**src/rtl/tile_map_pkg.sv**
```systemverilog
// Shared constants, tile codes and types for the tile-map RAM arbiter.
package tile_map_pkg;

    localparam int unsigned DEPTH  = 3072;
    localparam int unsigned ADDR_W = 12;
    localparam int unsigned DATA_W = 4;

    typedef enum logic [DATA_W-1:0] {
        TILE_EMPTY = 4'h0,
        TILE_BRICK = 4'h1,
        TILE_STEEL = 4'h2,
        TILE_WATER = 4'h3,
        TILE_BASE  = 4'h4
    } tile_e;

    localparam logic [DATA_W-1:0] CLEAR_VAL = DATA_W'(TILE_EMPTY);

    typedef enum logic {
        ST_IDLE  = 1'b0,
        ST_CLEAR = 1'b1
    } state_e;

    // One RAM access as driven onto the mem_* port.
    typedef struct packed {
        logic              en;
        logic              we;
        logic [ADDR_W-1:0] addr;
        logic [DATA_W-1:0] wdata;
    } mem_req_t;

endpackage

```
**src/rtl/tile_map_arbiter_rr_arbiter.sv**
```systemverilog
// Round-robin arbiter: grants the first request at or after the pointer, then moves the pointer past it.
module rr_arbiter #(
    parameter int unsigned NUM_WR = 2
) (
    input  logic              clk,
    input  logic              rst_n,
    input  logic              en,
    input  logic [NUM_WR-1:0] req,
    output logic [NUM_WR-1:0] gnt_c
);

    localparam int unsigned PTR_W = (NUM_WR > 1) ? $clog2(NUM_WR) : 1;

    logic [PTR_W-1:0] ptr_q, ptr_d;

    always_comb begin
        logic found;
        gnt_c = '0;
        ptr_d = ptr_q;
        found = 1'b0;
        // First pass covers [ptr, NUM_WR), second pass wraps to [0, ptr).
        for (int unsigned i = 0; i < NUM_WR; i++) begin
            if (!found && req[i] && (i >= 32'(ptr_q))) begin
                gnt_c[i] = 1'b1;
                ptr_d    = PTR_W'((i + 1) % NUM_WR);
                found    = 1'b1;
            end
        end
        for (int unsigned i = 0; i < NUM_WR; i++) begin
            if (!found && req[i]) begin
                gnt_c[i] = 1'b1;
                ptr_d    = PTR_W'((i + 1) % NUM_WR);
                found    = 1'b1;
            end
        end
        if (!en) begin
            gnt_c = '0;
            ptr_d = ptr_q;
        end
    end

    always_ff @(posedge clk) begin
        if (!rst_n) ptr_q <= '0;
        else        ptr_q <= ptr_d;
    end

endmodule

```
**src/rtl/tile_map_arbiter.sv**
```systemverilog
// Single-port tile-map RAM owner: display reads > clear sweep > round-robin writers.
// Build option VBLANK_ONLY_WR_EN restricts writer grants and clear writes to vblank.
module tile_map_arbiter
    import tile_map_pkg::*;
#(
    parameter int unsigned NUM_WR = 2
) (
    input  logic                     clk_25m,
    input  logic                     rst_n,
    input  logic                     vblank,
    input  logic                     disp_req,
    input  logic [ADDR_W-1:0]        disp_addr,
    output logic                     disp_rvalid,
    output logic [DATA_W-1:0]        disp_rdata,
    input  logic [NUM_WR-1:0]        wr_req,
    input  logic [NUM_WR*ADDR_W-1:0] wr_addr,
    input  logic [NUM_WR*DATA_W-1:0] wr_data,
    output logic [NUM_WR-1:0]        wr_gnt,
    input  logic                     clear_req,
    output logic                     clear_busy,
    output logic                     clear_done,
    output logic                     mem_en,
    output logic                     mem_we,
    output logic [ADDR_W-1:0]        mem_addr,
    output logic [DATA_W-1:0]        mem_wdata,
    input  logic [DATA_W-1:0]        mem_rdata
);

    localparam logic [ADDR_W-1:0] LAST_ADDR = ADDR_W'(DEPTH - 1);
    localparam logic [ADDR_W-1:0] DEPTH_A   = ADDR_W'(DEPTH);

    state_e            state_q, state_d;
    logic [ADDR_W-1:0] clr_cnt_q, clr_cnt_d;
    logic              clr_fin_q, clr_fin_d;
    logic              clear_busy_q, clear_busy_d;
    logic              clear_done_q, clear_done_d;
    mem_req_t          mem_q, mem_d;
    logic [NUM_WR-1:0] wr_gnt_q, wr_gnt_d;
    logic              rd_p1_q, rd_p1_d;
    logic              rd_p2_q, rd_p2_d;
    logic              disp_rvalid_q, disp_rvalid_d;
    logic [DATA_W-1:0] disp_rdata_q, disp_rdata_d;

    logic              bg_ok;
    logic              wr_slot;
    logic [NUM_WR-1:0] arb_gnt_c;
    logic [ADDR_W-1:0] sel_addr;
    logic [DATA_W-1:0] sel_data;

`ifdef VBLANK_ONLY_WR_EN
    assign bg_ok = vblank;
`else
    logic unused_vblank;
    assign unused_vblank = vblank;
    assign bg_ok         = 1'b1;
`endif

    // Writers only compete for a slot nobody with higher priority wants.
    assign wr_slot = !disp_req && (state_q == ST_IDLE) && bg_ok;

    // A writer still holds req on the edge its grant is seen, so mask it for that cycle.
    rr_arbiter #(.NUM_WR(NUM_WR)) u_rr (
        .clk   (clk_25m),
        .rst_n (rst_n),
        .en    (wr_slot),
        .req   (wr_req & ~wr_gnt_q),
        .gnt_c (arb_gnt_c)
    );

    always_comb begin
        sel_addr = '0;
        sel_data = '0;
        for (int unsigned i = 0; i < NUM_WR; i++) begin
            if (arb_gnt_c[i]) begin
                sel_addr = wr_addr[i*ADDR_W +: ADDR_W];
                sel_data = wr_data[i*DATA_W +: DATA_W];
            end
        end
    end

    always_comb begin
        state_d   = state_q;
        clr_cnt_d = clr_cnt_q;
        clr_fin_d = 1'b0;
        mem_d     = '0;
        wr_gnt_d  = '0;
        rd_p1_d   = 1'b0;

        if (disp_req) begin
            mem_d.en   = 1'b1;
            mem_d.addr = disp_addr;
            rd_p1_d    = 1'b1;
        end else if ((state_q == ST_CLEAR) && bg_ok) begin
            mem_d.en    = 1'b1;
            mem_d.we    = 1'b1;
            mem_d.addr  = clr_cnt_q;
            mem_d.wdata = CLEAR_VAL;
            if (clr_cnt_q == LAST_ADDR) begin
                clr_cnt_d = '0;
                clr_fin_d = 1'b1;
                state_d   = ST_IDLE;
            end else begin
                clr_cnt_d = clr_cnt_q + ADDR_W'(1);
            end
        end else if (|arb_gnt_c) begin
            wr_gnt_d = arb_gnt_c;
            // Out-of-range writes are acknowledged but never reach the RAM.
            if (sel_addr < DEPTH_A) begin
                mem_d.en    = 1'b1;
                mem_d.we    = 1'b1;
                mem_d.addr  = sel_addr;
                mem_d.wdata = sel_data;
            end
        end

        if ((state_q == ST_IDLE) && clear_req) state_d = ST_CLEAR;

        // Busy covers the final write; done follows it one cycle later as busy drops.
        clear_busy_d  = (state_d == ST_CLEAR) || clr_fin_d;
        clear_done_d  = clr_fin_q;
        rd_p2_d       = rd_p1_q;
        disp_rvalid_d = rd_p2_q;
        disp_rdata_d  = rd_p2_q ? mem_rdata : disp_rdata_q;
    end

    always_ff @(posedge clk_25m) begin
        if (!rst_n) begin
            state_q       <= ST_IDLE;
            clr_cnt_q     <= '0;
            clr_fin_q     <= 1'b0;
            clear_busy_q  <= 1'b0;
            clear_done_q  <= 1'b0;
            mem_q         <= '0;
            wr_gnt_q      <= '0;
            rd_p1_q       <= 1'b0;
            rd_p2_q       <= 1'b0;
            disp_rvalid_q <= 1'b0;
            disp_rdata_q  <= '0;
        end else begin
            state_q       <= state_d;
            clr_cnt_q     <= clr_cnt_d;
            clr_fin_q     <= clr_fin_d;
            clear_busy_q  <= clear_busy_d;
            clear_done_q  <= clear_done_d;
            mem_q         <= mem_d;
            wr_gnt_q      <= wr_gnt_d;
            rd_p1_q       <= rd_p1_d;
            rd_p2_q       <= rd_p2_d;
            disp_rvalid_q <= disp_rvalid_d;
            disp_rdata_q  <= disp_rdata_d;
        end
    end

    assign disp_rvalid = disp_rvalid_q;
    assign disp_rdata  = disp_rdata_q;
    assign wr_gnt      = wr_gnt_q;
    assign clear_busy  = clear_busy_q;
    assign clear_done  = clear_done_q;
    assign mem_en      = mem_q.en;
    assign mem_we      = mem_q.we;
    assign mem_addr    = mem_q.addr;
    assign mem_wdata   = mem_q.wdata;

endmodule
```
**config.mk**
```make
export PLATFORM = asap7
export DESIGN_NAME = tile_map_arbiter
export DESIGN_NICKNAME = d
export VERILOG_FILES = /design/src/rtl/tile_map_pkg.sv /design/src/rtl/tile_map_arbiter_rr_arbiter.sv /design/src/rtl/tile_map_arbiter.sv
export SDC_FILE = /design/constraint.sdc
export NUM_CORES = 1
export LEC_CHECK = 0
export ABC_AREA = 1
export BUFFER_PORTS_ARGS = -buffer_cell BUFx2_ASAP7_75t_R
export CAP_MARGIN = 10
export CELL_PAD_IN_SITES_DETAIL_PLACEMENT = 1
export CELL_PAD_IN_SITES_GLOBAL_PLACEMENT = 2
export CORE_MARGIN = 1.5
export CORE_UTILIZATION = 32
export CORNER = BC
export DETAILED_ROUTE_END_ITERATION = 8
export PLACE_DENSITY = 0.88
export SYNTH_ARGS = -nofsm -noshare
export SYNTH_HDL_FRONTEND = slang
export SYNTH_SLANG_ARGS = --single-unit
```
**constraint.sdc**
```tcl
# times in ps, capacitances in fF
create_clock -name clk_25m -period 240 [get_ports clk_25m]
set_input_delay 24 -clock clk_25m [delete_from_list [all_inputs] [get_ports clk_25m]]
set_output_delay 24 -clock clk_25m [all_outputs]
set_load 2 [all_outputs]
```
# [Yosys cells after proc, flatten, opt, wreduce, memory -nomap -nowiden]
# Cells that the tools add are included.
[word_totals] register_bits=44 latch_bits=0 mem_bits_rw=0 rom_bits=0 wordCells=73 memories=0
[op_classes] add_sub_neg=1 mul=0 div=0 order_cmp=2 eq_ne=1 shifts=0 mux=29 bitwise_logic=7 n_reduce_logical=18
[ops] op="18-bit 2-to-1 mux" count=3
[ops] op="12-bit 2-to-1 mux" count=4
[ops] op="1-bit 2-to-1 mux" count=19
[ops] op="12-bit by 1-bit adder with 12-bit output, second input constant" count=1
[ops] op="12-bit equality test, second input constant" count=1
[ops] op="12-bit less-than comparator, second input constant" count=1
[ops] op="4-bit 2-to-1 mux" count=2
[ops] op="1-bit logical AND" count=6
[ops] op="1-bit inverter" count=5
[ops] op="5-bit OR reduction" count=1
[ops] op="1-bit zero test" count=4
[ops] op="2-bit AND reduction" count=2
[ops] op="4-bit nonzero test" count=1
[ops] op="2-bit OR reduction" count=2
[ops] op="4-bit OR reduction" count=1
[ops] op="2-bit bitwise AND" count=1
[ops] op="2-bit 2-to-1 mux" count=1
[ops] op="2-bit inverter" count=1
[ops] op="1-bit greater-or-equal comparator, first input constant" count=1
[ops] op="1-bit logical OR" count=1

# [Logic depth before layout (Yosys ltp)]
# Gate-level depths: netlist of run 1.
[depth] word_depth=21 depth_mapped=10

# [By module]
# Synthesis of run 1 repeated with hierarchy kept, for this count alone.
[hier_totals] cells_unflattened=272 hier_area_um2=33.315
[modules_own_cells] mod="tile_map_arbiter" n_inst=1 cells_per_inst=261 area_per_inst_um2=32.120
[modules_own_cells] mod="rr_arbiter" n_inst=1 cells_per_inst=11 area_per_inst_um2=1.196

# [Least setup slack after synthesis of run 1]
# OpenSTA, ideal clock, no wires.
[synth_path] path_type="register -> register" start="reg wr_gnt_q[0], in the netlist wr_gnt[0]" end="reg mem_q (netlist bit mem_addr[0])" t_arrival_ps=171.3 slack_ps=54.8 path_stages_with_launch=9 n_path_buf=1 cell_sequence="DFFHQNx1 -> NAND2x1 -> OAI21x1 -> NOR2x1 -> INVx1 -> BUFx2 -> OAI21x1 -> OAI21x1 -> AOI21x1"
[synth_via] elab_chain_len=20 word_cells_on_any_way=24
[synth_lines] item="from (decl)" line="tile_map_arbiter.sv:38" text="logic [NUM_WR-1:0] wr_gnt_q, wr_gnt_d;"
[synth_lines] item="from (signal assigned)" line="tile_map_arbiter.sv:146" text="wr_gnt_q <= wr_gnt_d;"
[synth_lines] item="2-bit inverter *" line="tile_map_arbiter.sv:66" text=".req (wr_req & ~wr_gnt_q),"
[synth_lines] item="2-bit bitwise AND *" line="tile_map_arbiter.sv:66"
[synth_lines] item="1-bit logical AND" line="tile_map_arbiter_rr_arbiter.sv:23" text="if (!found && req[i] && (i >= 32'(ptr_q))) begin"
[synth_lines] item="1-bit 2-to-1 mux" line="tile_map_arbiter_rr_arbiter.sv:23"
[synth_lines] item="1-bit zero test" line="tile_map_arbiter_rr_arbiter.sv:23"
[synth_lines] item="1-bit logical AND" line="tile_map_arbiter_rr_arbiter.sv:23"
[synth_lines] item="1-bit 2-to-1 mux" line="tile_map_arbiter_rr_arbiter.sv:23"
[synth_lines] item="1-bit zero test" line="tile_map_arbiter_rr_arbiter.sv:30" text="if (!found && req[i]) begin"
[synth_lines] item="(+4 left out)"
[synth_lines] item="1-bit 2-to-1 mux" line="tile_map_arbiter_rr_arbiter.sv:30"
[synth_lines] item="2-bit 2-to-1 mux *" line="tile_map_arbiter_rr_arbiter.sv:36" text="if (!en) begin"
[synth_lines] item="12-bit 2-to-1 mux" line="tile_map_arbiter.sv:74" text="if (arb_gnt_c[i]) begin"
[synth_lines] item="12-bit less-than comparator" line="tile_map_arbiter.sv:108" text="if (sel_addr < DEPTH_A) begin"
[synth_lines] item="18-bit 2-to-1 mux" line="tile_map_arbiter.sv:108"
[synth_lines] item="18-bit 2-to-1 mux *" line="tile_map_arbiter.sv:105" text="end else if (|arb_gnt_c) begin"
[synth_lines] item="18-bit 2-to-1 mux *" line="tile_map_arbiter.sv:93" text="end else if ((state_q == ST_CLEAR) && bg_ok) begin"
[synth_lines] item="12-bit 2-to-1 mux *" line="tile_map_arbiter.sv:89" text="if (disp_req) begin"
[synth_lines] item="to (signal assigned)" line="tile_map_arbiter.sv:145" text="mem_q <= mem_d;"
[synth_lines] item="to (decl)" line="tile_map_arbiter.sv:37" text="mem_req_t mem_q, mem_d;"
# Mark *: on every way between the ends. The rest lies on a longest branch, timed or not.
# A chain may end at the register's enable or synchronous reset.

# [Worst setup path in the final report of run 1]
[layout_path] start="reg state_q" end="reg mem_q (netlist bit mem_we)"
[layout_via] elab_chain_len=9 word_cells_on_any_way=10
[layout_lines] item="from (decl)" line="tile_map_arbiter.sv:32" text="state_e state_q, state_d;"
[layout_lines] item="from (signal assigned)" line="tile_map_arbiter.sv:140" text="state_q <= state_d;"
[layout_lines] item="1-bit inverter" line="tile_map_arbiter.sv:59" text="assign wr_slot = !disp_req && (state_q == ST_IDLE) && bg_ok;"
[layout_lines] item="1-bit logical AND" line="tile_map_arbiter.sv:59"
[layout_lines] item="2-bit 2-to-1 mux" line="tile_map_arbiter_rr_arbiter.sv:36"
[layout_lines] item="12-bit 2-to-1 mux (2 in series)" line="tile_map_arbiter.sv:74"
[layout_lines] item="12-bit less-than comparator" line="tile_map_arbiter.sv:108"
[layout_lines] item="18-bit 2-to-1 mux" line="tile_map_arbiter.sv:108"
[layout_lines] item="18-bit 2-to-1 mux" line="tile_map_arbiter.sv:105"
[layout_lines] item="18-bit 2-to-1 mux *" line="tile_map_arbiter.sv:93"
# Marked as above.

==> flow_summary.toml, run 1 <==
[clocking]
tritoncts = "built"
cts_root_buffer = "BUFx2"
clock_latency_ps = 40
clk_pin_slew_ps = 29
cts_setup_buffers = 0
htreeDepth = 2
numCtsBuffers = 5
cts_sinks = 44
ctsResizeCount = 0
clockBufferDepth = 2

[power]
pwr_density_cell_nw_per_um2 = 14000
p_leak_nw = 24.6
ir_worst_vdd_uv = 4220

[die]
initial_core_util = 0.330
die_y_um = 13.3
core_um2 = 102
die_x_um = 13.3
io_pins = 82
rows = 37
die_area_um2 = 177

[route]
post-route-drc-count = 0
antenna_left = 0
wl_per_cell_um = 1.66
finalWirelength_um = 739
drt-pass1-iter-count = 3
num_vias = 2463
viasPerCell = 5.55
drt_iter0_drc = 24

[critical_path]
r2r-start = "state_q"
critPathKind = "reg -> reg"
cp-end-kind = "register"
worstSetupStartpoint = "state_q"
cp_max_fo = 13
cp.required_ps = 269
arrival_ps = 248
cp-start-kind = "register"

[global_route]
grt_pass1_vias = 2543
gr-total-overflow = 0
grt_max_degree = 23
track_usage = 0.0515
grt_pass1_wl_um = 1190

[logic_synthesis]
synth_area_per_cell_um2 = 0.125
synth_cells = 272
ys_ff_latch = 44
synth_common_cells = "65 x INVx1, 44 x DFFHQNx1, 22 x OAI21x1, 21 x NOR2x1, 19 x AOI21x1"
synth.most_common_cell = "INVx1"
synth_top_area_cell = "DFFHQNx1"
synth.distinct_cells = 25
netlist.area_leader.share = 0.379
synthFlopType = "DFFHQNx1"
async_flop_share = 0
yosysWarnings = 1
syn_nets = 327
synth_area_um2 = 33.9
yosys-top-cells-area = "DFFHQNx1 38%, INVx1 8.4%, OAI21x1 7.6%"
ys_seq_area_frac = 0.379

[layout]
drive_gt1_frac = 0.365
area_delta_synth_final_pct = 29.0
nFillCells = 707
utilization = 0.426
finalNetCount = 425
n_antenna_cell = 0

[timing]
whs_ps = 1.65
finalSetupViolations = 0
maxSlewViolCount = 0
hold_viol = 0
finalCriticalPeriod_ps = 219
rsz0062_at_grt = "false"
fmax_mhz = 4570
skew_ps = 3.35
timing.final.crit_share = 0.912
tightest_slew_ps = 70.6
finalSetupTns_ps = 0
slew_headroom = 0.779

[min_path]
holdCritStartpoint = "disp_addr[0]"
hp-class = "in -> reg"

[placed_design]
portBuffers = 80
hpwl_um = 617
gp_congestion = 0.527

[flow_run]
drv_cap = 0

[status]
status = "completed"
repair_timing:
action                                 CTS  global route
setup endpoints to repair                0             0
hold buffers                            14             4
endpoints found under the hold margin   14             4
final timing paths:
kind / to / slack, ps / cells after the start
setup reg to reg: mem_we / 21 / 7
hold reg to reg: clear_done / 34 / 1
hold / removal: mem_addr[0] / 2 / 3
setup / recovery: mem_we / 21 / 7
layout make-up:
type | count | area [um2] | area share
Sequential cell | 44 | 12.8 | 0.294
Timing Repair Buffer | 104 | 7.67 | 0.176
Tap cell | 74 | 2.16 | 0.0494
Clock buffer | 7 | 1.04 | 0.0237
Multi-Input combinational cell | 149 | 17.1 | 0.391
Inverter | 66 | 2.92 | 0.0667
flip-flops by register name, summed over array words and instances, names as in the netlist:
name and count:
clear_done_d 1, disp_rvalid 1, disp_rvalid_d 1, mem_wdata 4
mem_addr 12, clear_done 1, mem_we 1, wr_gnt 2
clear_busy 1, disp_rdata 4, clr_cnt_q 12, rd_p1_q 1
state_q 1, u_rr.ptr_q 1, mem_en 1
placed cells by master, fill, tap and decap left out, types with 2 or more instances in the layout:
master and n:
AO32x1 2, INVx1 65, AOI21x1 19, NOR2x2 3, NAND2x1 14, DFFHQNx1 44, OA211x2 6, NAND2x2 2
BUFx3 6, OR4x1 3, AOI22x1 9, OAI21x1 22, BUFx2 103, NOR3x1 8, OA21x2 5, AO21x1 6
NOR2x1 21, AND2x2 6, NAND3x1 12, AND3x1 8
per-layer routing:
layer,track usage,wire [um]
M2,0.103,286
M3,0.102,344
M7,0,0
M6,0,0
M4,0.0251,60
M5,0.0210,48
cell families after synthesis:
group / share of synthesized area
buffers and inverters: 0.117
AND/OR/NAND/NOR: 0.254
AO/OA/AOI/OAI: 0.250
flip-flops: 0.379
metrics by stage:
step	worst slack, ps	area [um2]	power, W	cells
floorplan	54.8	33.9	0.000377	272
global placement	28.4	41.3	0.000413	419
detailed placement	24.9	41.3	0.000414	419
CTS	19.4	43.4	0.000614	440
global route	10.7	43.7	0.000629	444
finish	21.2	43.7	0.000612	444
worst max-delay path, stage by stage (launching register included):
cell,delay [ps]
DFFHQNx1,60
NAND2x2,28
NOR2x2,14
NAND2x2,15
NOR2x1,14
NOR2x2,28
OAI21x1,31
AOI21x1,14
report_power, final:
group / internal (W) / switching (W)
Sequential: 0.000287 / 0.00000587
Clock: 0.000112 / 0.0000911
Combinational: 0.0000509 / 0.0000654
No activity file was read; power rests on OpenSTA's default activity.
==> run 2, diff against run 1 <==
--- a/config.mk
+++ b/config.mk
@@ -6,15 +6,14 @@
 export NUM_CORES = 1
 export LEC_CHECK = 0
 export ABC_AREA = 1
-export BUFFER_PORTS_ARGS = -buffer_cell BUFx2_ASAP7_75t_R
 export CAP_MARGIN = 10
 export CELL_PAD_IN_SITES_DETAIL_PLACEMENT = 1
 export CELL_PAD_IN_SITES_GLOBAL_PLACEMENT = 2
-export CORE_MARGIN = 1.5
-export CORE_UTILIZATION = 32
+export CORE_UTILIZATION = 38
 export CORNER = BC
 export DETAILED_ROUTE_END_ITERATION = 8
-export PLACE_DENSITY = 0.88
+export DONT_BUFFER_PORTS = 1
+export PLACE_DENSITY = 0.87
 export SYNTH_ARGS = -nofsm -noshare
 export SYNTH_HDL_FRONTEND = slang
 export SYNTH_SLANG_ARGS = --single-unit
==> flow_summary.toml, run 2 (same netlist as run 1, synthesis figures left out) <==
[die]
core_um2 = 86.3
initial_core_util = 0.393
die_area_um2 = 131
io_pins = 82
die_y_um = 11.4
die_x_um = 11.4
rows = 34

[power]
power.total_w = 0.000595
ir_worst_vdd_uv = 4690
pwr_density_cell_nw_per_um2 = 14800
p_leak_nw = 22.7

[timing]
slew_headroom = 0.756
timing.final.crit_share = 0.916
rsz0062_at_grt = "false"
maxSlewViolCount = 0
finalSetupTns_ps = 0
tightest_slew_ps = 78.0
fmax_mhz = 4550
finalSetupViolations = 0
finalCriticalPeriod_ps = 220
skew_ps = 4.38
hold_viol = 0

[route]
wl_m4_um = 50
m2Wirelength_um = 263
antenna_left = 0
finalWirelength_um = 692
post-route-drc-count = 0
drt_iter0_drc = 44
viasPerCell = 5.93
wl_per_cell_um = 1.77
top_layer = "M5"
num_vias = 2324
drt-pass1-iter-count = 3
wl_m3_um = 324

[clocking]
clock_latency_ps = 42
htreeDepth = 2
cts_sinks = 44
numCtsBuffers = 5
tritoncts = "built"
clk_pin_slew_ps = 31
cts_root_buffer = "BUFx2"
ctsResizeCount = 0
clockBufferDepth = 2

[min_path]
min_to = "mem_addr[11]"
hp-class = "in -> reg"
hold_path_depth = 3
holdCritStartpoint = "rst_n"

[critical_path]
cp.required_ps = 270
cp-start-kind = "register"
critPathKind = "reg -> reg"
r2r_slack_ps = 20
r2r-start = "state_q"
cp_max_fo = 13
cp-end-kind = "register"
arrival_ps = 250
ff2ff_path_depth = 7
r2r_end = "mem_en"

[layout]
drive_gt1_frac = 0.275
finalNetCount = 379
layout_common_cells = "65 x INVx1, 58 x BUFx2, 44 x DFFHQNx1"
fin_cells = 392
final_common_cell = "INVx1"
area_delta_synth_final_pct = 18.6
n_antenna_cell = 0

[placed_design]
portBuffers = 0
place_inst = 332
hpwl_um = 529
gp_congestion = 0.529

[status]
status = "completed"

[flow_run]
drv_cap = 0

[global_route]
track_usage = 0.0672
grt_pass1_wl_um = 1150
grt_pass1_vias = 2479
gr-total-overflow = 0
grt_max_degree = 23
## run 2: changes by cell type in the layout (fill, tap and decap cells not counted)
cell   delta
BUFx3     -1
BUFx2    -45
## run 2: where the power goes
group / total (W) / internal (W) / switching, W
sequential: 0.000293 / 0.000287 / 0.00000594
combinational: 0.0000997 / 0.0000396 / 0.0000601
clock: 0.000202 / 0.000112 / 0.0000904
total: 0.000595 / 0.000438 / 0.000156
## run 2: through the flow
stage | area (um2) | setup WS, ps | utilization | hold slack (ps)
detailed placement | 35.3 | 23.5 | 0.409 | 25.9
finish | 40.2 | 20.1 | 0.466 | 1.61
CTS | 40.1 | 18.2 | 0.465 | 0.113
global route | 40.2 | 10.8 | 0.466 | 0.130
floorplan | 33.9 | 54.8 | - | 25.1
global placement | 35.3 | 26.9 | 0.409 | 25.8
## run 2: how the worst max path moves through the flow
stage,endpoint,start,slack [ps],cells past startpoint
floorplan,mem_addr[0],wr_gnt[0],55,8
global placement,mem_we,state_q,27,7
detailed placement,mem_we,state_q,24,7
CTS,mem_en,state_q,18,7
global route,mem_en,state_q,11,7
finish,mem_en,state_q,20,7
## run 2: critical path, cell delays in order, from the launching register on
cell and delay [ps]:
DFFHQNx1 60, NAND2x2 28, NOR2x2 14, NAND2x2 15
NOR2x1 14, NOR2x2 28, OAI21x1 32, AOI21x1 15
## run 2: cell type report
class,count,area [um2]
sequential,44,12.8
fill,590,46.1
timing repair buffer,58,4.30
inverter,66,2.92
clock buffer,7,1.04
multi-input combinational,149,17.1
tap,68,1.98
## run 2: repair_timing
item,CTS,global route
hold buffers,52,1
hold endpoints to repair,31,1
setup buffers,0,0
## run 2: metal layers
metal	track usage	vias to the layer above
M1	-	966
M2	0.137	1185
M3	0.131	121
M4	0.0268	52
M5	0.0342	0
M6	0	0
M7	0	-
==> run 3, diff against run 2 <==
--- a/config.mk
+++ b/config.mk
@@ -5,7 +5,6 @@
 export SDC_FILE = /design/constraint.sdc
 export NUM_CORES = 1
 export LEC_CHECK = 0
-export ABC_AREA = 1
 export CAP_MARGIN = 10
 export CELL_PAD_IN_SITES_DETAIL_PLACEMENT = 1
 export CELL_PAD_IN_SITES_GLOBAL_PLACEMENT = 2
@@ -14,6 +13,7 @@
 export DETAILED_ROUTE_END_ITERATION = 8
 export DONT_BUFFER_PORTS = 1
 export PLACE_DENSITY = 0.87
+export RECOVER_POWER = 50
 export SYNTH_ARGS = -nofsm -noshare
 export SYNTH_HDL_FRONTEND = slang
 export SYNTH_SLANG_ARGS = --single-unit
==> flow_summary.toml, run 3 <==
[timing]
hold_viol = 0
finalSetupViolations = 0
tightest_slew_ps = 104
rsz0062_at_grt = "false"
maxSlewViolCount = 0
finalSetupTns_ps = 0
finalCriticalPeriod_ps = 220
skew_ps = 4.21
timing.final.crit_share = 0.918
fmax_mhz = 4540
slew_headroom = 0.676

[route]
viasPerCell = 6.53
wl_per_cell_um = 1.95
drt_iter0_drc = 78
num_vias = 2089
finalWirelength_um = 625
top_layer = "M5"
antenna_left = 0
drt-pass1-iter-count = 2
wl_m3_um = 300
post-route-drc-count = 0
m2Wirelength_um = 219
wl_m4_um = 25

[critical_path]
endpoint = "mem_addr[8]"
r2r-start = "state_q"
cp-start-kind = "register"
ff2ff_path_depth = 5
cp.required_ps = 280
cp-end-kind = "register"
r2r_end = "mem_addr[8]"
critPathKind = "reg -> reg"
worstSetupStartpoint = "state_q"
cp_max_fo = 19
arrival_ps = 260
r2r_slack_ps = 20

[logic_synthesis]
yosys-top-cells-area = "DFFHQNx1 43%, OA21x2 10%, OA211x2 7.0%"
synth-xor-area-share = 0.00587
synth_compound_area_frac = 0.302
synthFlopType = "DFFHQNx1"
synth_common_cells = "44 x DFFHQNx1, 36 x INVx1, 30 x OA21x2, 18 x OA211x2, 14 x AO32x1"
ys_ff_latch = 44
synth_area_um2 = 29.8
synth_cells = 232
synth_comb_area_leader = "compound AO/OA/AOI/OAI gates"
synthAdderAreaFrac = 0
yosysWarnings = 1
synth_top_area_cell = "DFFHQNx1"
synth.distinct_cells = 25
async_flop_share = 0
synth.most_common_cell = "DFFHQNx1"
netlist.area_leader.share = 0.431
ys_seq_area_frac = 0.431
synth_area_per_cell_um2 = 0.128
synthSimpleGateAreaFrac = 0.170
syn_nets = 287

[placed_design]
portBuffers = 0
hpwl_um = 455
place_inst = 285
gp_congestion = 0.531

[clocking]
clock_latency_ps = 41
cts_setup_buffers = 0
tritoncts = "built"
numCtsBuffers = 5
ctsHoldBuffers = 27
clk_pin_slew_ps = 29
ctsResizeCount = 0
htreeDepth = 2
cts_root_buffer = "BUFx2"
cts_sinks = 44
clockBufferDepth = 2

[die]
die_x_um = 10.9
rows = 32
die_area_um2 = 118
core_um2 = 76.0
die_y_um = 10.9
initial_core_util = 0.392
io_pins = 82

[global_route]
grt_max_degree = 39
gr-total-overflow = 0
grt_pass1_wl_um = 958
track_usage = 0.0642
grt_pass1_vias = 2101

[power]
pwr_density_cell_nw_per_um2 = 15800
ir_worst_vdd_uv = 3520
p_leak_nw = 19.0

[flow_run]
drv_cap = 0

[layout]
finalNetCount = 311
drive_gt1_frac = 0.422
final_common_cell = "DFFHQNx1"
fin_cells = 320
n_antenna_cell = 0
nFillCells = 498
area_delta_synth_final_pct = 12.5
layout_common_cells = "44 x DFFHQNx1, 36 x INVx1, 35 x BUFx2"

[status]
status = "completed"

[min_path]
hp-class = "in -> reg"
-- run 3: area by class of cell --
type / instances / area [um2] / area share
inverter: 37 / 1.63 / 0.0487
timing repair buffer: 31 / 2.29 / 0.0683
tap: 64 / 1.87 / 0.0557
sequential: 44 / 12.8 / 0.383
clock buffer: 7 / 0.671 / 0.0200
multi-input combinational: 137 / 14.2 / 0.425
-- run 3: logic make-up (layout without fill, tap and decap cells) --
family | after synthesis | after routing
AND/OR/NAND/NOR | 55 | 55
flip-flops | 44 | 44
XOR/XNOR | 1 | 1
AO/OA/AOI/OAI | 81 | 81
buffers and inverters | 51 | 75
-- run 3: worst min path at each step --
stage,cells after the start,endpoint,start
after floorplan,1,clear_busy,clear_req
after CTS,2,mem_addr[4],disp_addr[4]
final,2,rd_p1_q,disp_req
after global placement,1,wr_gnt[1],rst_n
after global routing,2,rd_p1_q,disp_req
after detailed placement,1,wr_gnt[1],rst_n
-- run 3: stage by stage --
step | power [W] | utilization | hold slack (ps) | instance area [um2] | worst slack, ps
3_3_place_gp | 0.000375 | 0.405 | 26.9 | 30.8 | 30.6
6_report | 0.000529 | 0.441 | 3.29 | 33.5 | 19.6
3_5_place_dp | 0.000375 | 0.405 | 26.6 | 30.8 | 28.9
2_1_floorplan | 0.000376 | - | 30.1 | 29.8 | 36.6
5_1_grt | 0.000542 | 0.441 | 1.72 | 33.5 | 17.7
4_1_cts | 0.000530 | 0.440 | 0.262 | 33.5 | 29.7
-- run 3: layer usage --
metal / track usage / vias up
M2: 0.118 / 1066
M6: 0 / 0
M3: 0.124 / 106
M1: - / 848
M7: 0 / -
M4: 0.0174 / 69
M5: 0.0573 / 0
-- run 3: power by group --
group          switching, W   total, W  internal [W]
clock             0.0000861   0.000148     0.0000618
combinational     0.0000449  0.0000882     0.0000433
sequential       0.00000502   0.000292      0.000287
total              0.000136   0.000529      0.000393
-- run 3: critical path, cell delays in order, from the launching register on --
cell and delay (ps):
DFFHQNx1 43, BUFx2 36, AND2x2 39, OAI21x1 38
OA211x2 36, OA21x2 17
